==> src/rtl/mux_scan_ctrl.sv <==
// Scans a 4:1 mux through channels 0..3, samples its output after a settle time,
// and publishes a 4-bit snapshot. Define MUX_SCAN_CONT_EN for level-triggered continuous scanning.
module mux_scan_ctrl #(
    parameter int DWELL = 2,
    parameter int CNT_W = 8
) (
    input  logic       in_clk,
    input  logic       in_rst,
    input  logic       in_start,
    input  logic       in_mux_f,
    output logic [1:0] out_s,
    output logic       out_busy,
    output logic       out_done,
    output logic [3:0] out_data
);

    localparam int DW = (DWELL < 1) ? 1 : DWELL;
    localparam logic [CNT_W-1:0] LAST = CNT_W'(DW - 1);

    typedef enum logic [1:0] {
        IDLE,
        SETTLE,
        SAMPLE,
        DONE
    } state_t;

    state_t           state_q, state_d;
    logic [CNT_W-1:0] cnt_q, cnt_d;
    logic [1:0]       sel_q, sel_d;
    logic             busy_q, busy_d;
    logic             done_q, done_d;
    logic [3:0]       data_q, data_d;
    logic [3:0]       shadow_q, shadow_d;
    logic             go;

`ifdef MUX_SCAN_CONT_EN
    assign go = in_start;
`else
    logic start_q;

    always_ff @(posedge in_clk) begin
        if (in_rst) begin
            start_q <= 1'b0;
        end else begin
            start_q <= in_start;
        end
    end

    assign go = in_start & ~start_q;
`endif

    always_comb begin
        state_d  = state_q;
        cnt_d    = cnt_q;
        sel_d    = sel_q;
        busy_d   = busy_q;
        done_d   = 1'b0;
        data_d   = data_q;
        shadow_d = shadow_q;
        case (state_q)
            IDLE: begin
                busy_d = 1'b0;
                if (go) begin
                    state_d = SETTLE;
                    sel_d   = 2'd0;
                    cnt_d   = '0;
                    busy_d  = 1'b1;
                end
            end
            SETTLE: begin
                if (cnt_q == LAST) begin
                    state_d = SAMPLE;
                end else begin
                    cnt_d = cnt_q + 1'b1;
                end
            end
            SAMPLE: begin
                shadow_d[sel_q] = in_mux_f;
                if (sel_q == 2'd3) begin
                    // Snapshot is published together with the last sample, so out_data never tears.
                    state_d = DONE;
                    busy_d  = 1'b0;
                    done_d  = 1'b1;
                    data_d  = shadow_d;
                end else begin
                    state_d = SETTLE;
                    sel_d   = sel_q + 2'd1;
                    cnt_d   = '0;
                end
            end
            DONE: begin
                state_d = IDLE;
`ifdef MUX_SCAN_CONT_EN
                if (go) begin
                    state_d = SETTLE;
                    sel_d   = 2'd0;
                    cnt_d   = '0;
                    busy_d  = 1'b1;
                end
`endif
            end
            default: begin
                state_d = IDLE;
                busy_d  = 1'b0;
            end
        endcase
    end

    always_ff @(posedge in_clk) begin
        if (in_rst) begin
            state_q  <= IDLE;
            cnt_q    <= '0;
            sel_q    <= 2'd0;
            busy_q   <= 1'b0;
            done_q   <= 1'b0;
            data_q   <= 4'd0;
            shadow_q <= 4'd0;
        end else begin
            state_q  <= state_d;
            cnt_q    <= cnt_d;
            sel_q    <= sel_d;
            busy_q   <= busy_d;
            done_q   <= done_d;
            data_q   <= data_d;
            shadow_q <= shadow_d;
        end
    end

    assign out_s    = sel_q;
    assign out_busy = busy_q;
    assign out_done = done_q;
    assign out_data = data_q;

endmodule

==> config.mk <==
export PLATFORM = asap7
export DESIGN_NAME = mux_scan_ctrl
export DESIGN_NICKNAME = d
export VERILOG_FILES = /design/src/rtl/mux_scan_ctrl.sv
export SDC_FILE = /design/constraint.sdc
export NUM_CORES = 1
export LEC_CHECK = 0
export BUFFER_PORTS_ARGS = -buffer_cell BUFx2_ASAP7_75t_R
export CAP_MARGIN = 5
export CORE_ASPECT_RATIO = 0.7
export CORE_UTILIZATION = 50
export CORNER = TC
export CTS_BUF_LIST = BUFx8_ASAP7_75t_R
export CTS_CLUSTER_DIAMETER = 5
export DETAILED_ROUTE_END_ITERATION = 7
export HOLD_SLACK_MARGIN = 8.0
export PLACE_DENSITY = 0.78
export SYNTH_ARGS = -nofsm -noshare
export SYNTH_HDL_FRONTEND = slang
export SYNTH_SLANG_ARGS = --single-unit
==> constraint.sdc <==
# times in ps, capacitances in fF
create_clock -name in_clk -period 390 [get_ports in_clk]
set_clock_uncertainty 20 [all_clocks]
set_input_delay 39 -clock in_clk [delete_from_list [all_inputs] [get_ports in_clk]]
set_output_delay 39 -clock in_clk [all_outputs]
set_load 2 [all_outputs]
==> out/metrics.cfg <==
[status]
outcome=completed

[clock_tree]
numCtsBuffers=3
numClockSinks=22
cts_tree=built
cts_max_level=1
clock_latency_ps=45
clockRootBuffer=BUFx8
cts_setup_buffers=0
clk_pin_slew_ps=15
cts_resized=0
cts_buffer_depth=2

[timing]
period_needed_ps=283
rsz0062_at_grt=no
setup_ws_ps=107
slew_headroom=0.739
maxSlewViolCount=0
fmax_mhz=3530
setup_viol=0
tightestPinTransition_ps=83.4
hold_viol_final=0
finalCritPeriodShare=0.726
tns_ps=0

[die]
ios=12
fp.dieArea_sq_um=57.6
core.rowCount=16
die_h_um=6.66
die_w_um=8.65
start_util=0.545
core_area_sq_um=28.5

[yosys]
synth_common_cells=DFFHQNx1, INVx1, NOR2x1
async_flop_share=0
synth-seq-area-share=0.414
synth_top_area_cell=DFFHQNx1
synth_area_leaders=DFFHQNx1, NOR2x1, AND3x1, INVx1, OA21x2
synth.distinct_cells=25
yosysTopAreaCellShare=0.414
avgSynthCellArea_sq_um=0.128
ys.warnings.count=1
synth_cells=121
synthFlopType=DFFHQNx1
netlist_area_sq_um=15.5
synth_fp_nets=125
ys_ff_latch=22
synth.most_common_cell=DFFHQNx1

[critical_path]
start_kind=flip-flop
crit_buf_inv=0
crit_chain=AND4x1 -> AND5x2 -> AOI221x1 -> NOR2x2 -> AO221x2
cp-end-kind=flip-flop
timing.rr.start=cnt_q[2]$_SDFFE_PP0P_
crit_slowest_cell=DFFHQNx1
crit_start=cnt_q[2]$_SDFFE_PP0P_
crit_type=flip-flop to flip-flop
cp_top_family=simple AND/OR/NAND/NOR gates
r2r-end=cnt_q[6]$_SDFFE_PP0P_
reg2regPathDepth=5
reg2reg_slack_ps=107
cp.arrival_ps=297
cp_max_fo=6
slowest_delay_ps=69
worstPathRequired_ps=404

[placed_design]
dp_worst_setup_slack_ps=103
dpl.cell_count=161
dp_hpwl_um=182
gp_congestion=0.481
portBuffers=11

[min_path]
min-delay-start=in_mux_f
hold_depth=2
whs_endpoint=shadow_q[1]$_SDFFE_PP0P_
hp-class=primary input to flip-flop

[cells_and_area]
n_antenna_cell=0
nets=140
areaGrowthSynthToFinish_pct=14.0
drive_above_1_share=0.321
fill_cells=148
fin_util=0.621
fin_cells=166

[global_routing]
grt_pass1_vias=987
grt_pass1_wl_um=418
grt_max_degree=12
track_usage=0.0565
overflow=0

[detailed_routing]
via_count=1068
wl_per_cell_um=1.45
postRouteAntennaNets=0
viasPerCell=6.43
drt_first_iter_violations=7
drc=0
routed_wl_um=240
dr.pass1.iters=2

[pwr]
peakVddDrop_v=0.00181
leakagePower_nw=15.9
p_per_area_nw_per_um2=7830

[job]
maxCapViolCount=0

[cells in the final DEF (no fill, tap or decap)]
| master | Yosys | routed |
|---|---|---|
| NOR2x1 | 13 | 13 |
| OR4x1 | 1 | 1 |
| OR2x2 | 1 | 1 |
| AND4x1 | 2 | 2 |
| NOR3x1 | 1 | 1 |
| OA211x2 | 5 | 5 |
| AOI221x1 | 1 | 1 |
| XNOR2x2 | 1 | 1 |
| BUFx2 | 2 | 13 |
| AO22x2 | 1 | 1 |
| AOI21x1 | 5 | 5 |
| NAND2x1 | 8 | 8 |
| AND2x2 | 4 | 4 |
| OR3x1 | 3 | 3 |
| AND5x2 | 1 | 1 |
| NOR2x2 | 1 | 1 |
| BUFx8 | 0 | 3 |
| OR2x4 | 1 | 1 |
| DFFHQNx1 | 22 | 22 |
| AND3x1 | 10 | 10 |
| INVx1 | 20 | 20 |
| AO221x2 | 3 | 3 |
| OR5x2 | 1 | 1 |
| AO21x1 | 5 | 5 |
| OA21x2 | 8 | 8 |
[state kept, by name (all words and copies together) (netlist names)]
register and cells:
state_q 2, out_done 1, cnt_q 8, shadow_q 3
out_busy 1, start_q 1, out_data 4, out_s 2
[where the power goes]
group          switching [mW]  total (mW)  internal (mW)
Sequential            0.00335      0.0737         0.0703
Combinational          0.0105      0.0189        0.00841
Clock                  0.0196      0.0458         0.0263
[worst reg2reg max path, stage delays in order, from the launching register on]
cell	delay, ps
DFFHQNx1	69
AND4x1	37
AND5x2	45
AOI221x1	37
NOR2x2	27
AO221x2	37
[layer usage]
| metal | wire, um | global-route usage | up-vias |
|---|---|---|---|
| M1 | - | - | 434 |
| M2 | 109 | 0.132 | 579 |
| M3 | 109 | 0.107 | 44 |
| M4 | 13 | 0.0175 | 11 |
| M5 | 7 | 0.0199 | 0 |
| M6 | 0 | 0 | 0 |
| M7 | 0 | 0 | - |
[layout make-up]
cell class	instances	area [sq um]	area share
multi-input combinational	76	7.98	0.451
sequential	22	6.42	0.363
timing repair buffer	13	0.948	0.0536
inverter	20	0.875	0.0495
clock buffer	3	0.525	0.0297
tap	32	0.933	0.0528
[cell families after synthesis]
kind of cell | share of synthesized area
flops | 0.414
compound gates | 0.210
buf+inv | 0.0715
xor+xnor | 0.0103
simple gates | 0.294
[stage by stage]
step	hold WS, ps	area, sq um	power [mW]
after floorplan	26.1	15.5	0.0912
after global routing	12.5	17.7	0.142
after global placement	46.4	17.0	0.0938
after detailed placement	47.1	17.0	0.0942
final	12.1	17.7	0.138
after CTS	12.3	17.7	0.139
[how the worst max path moves through the flow]
stage	endpoint	slack, ps	depth (start not counted)
4_1_cts	cnt_q[6]$_SDFFE_PP0P_	108	5
6_report	cnt_q[6]$_SDFFE_PP0P_	107	5
5_1_grt	cnt_q[6]$_SDFFE_PP0P_	100	5
3_5_place_dp	cnt_q[6]$_SDFFE_PP0P_	103	5
3_3_place_gp	cnt_q[6]$_SDFFE_PP0P_	108	5
2_1_floorplan	cnt_q[2]$_SDFFE_PP0P_	116	5
[repair_timing]
action                                  in CTS  in global routing
hold endpoints to repair                     5                  0
hold buffers                                 2                  0
endpoints found under the setup margin       0                  0
(Power assumes the default switching activity.)
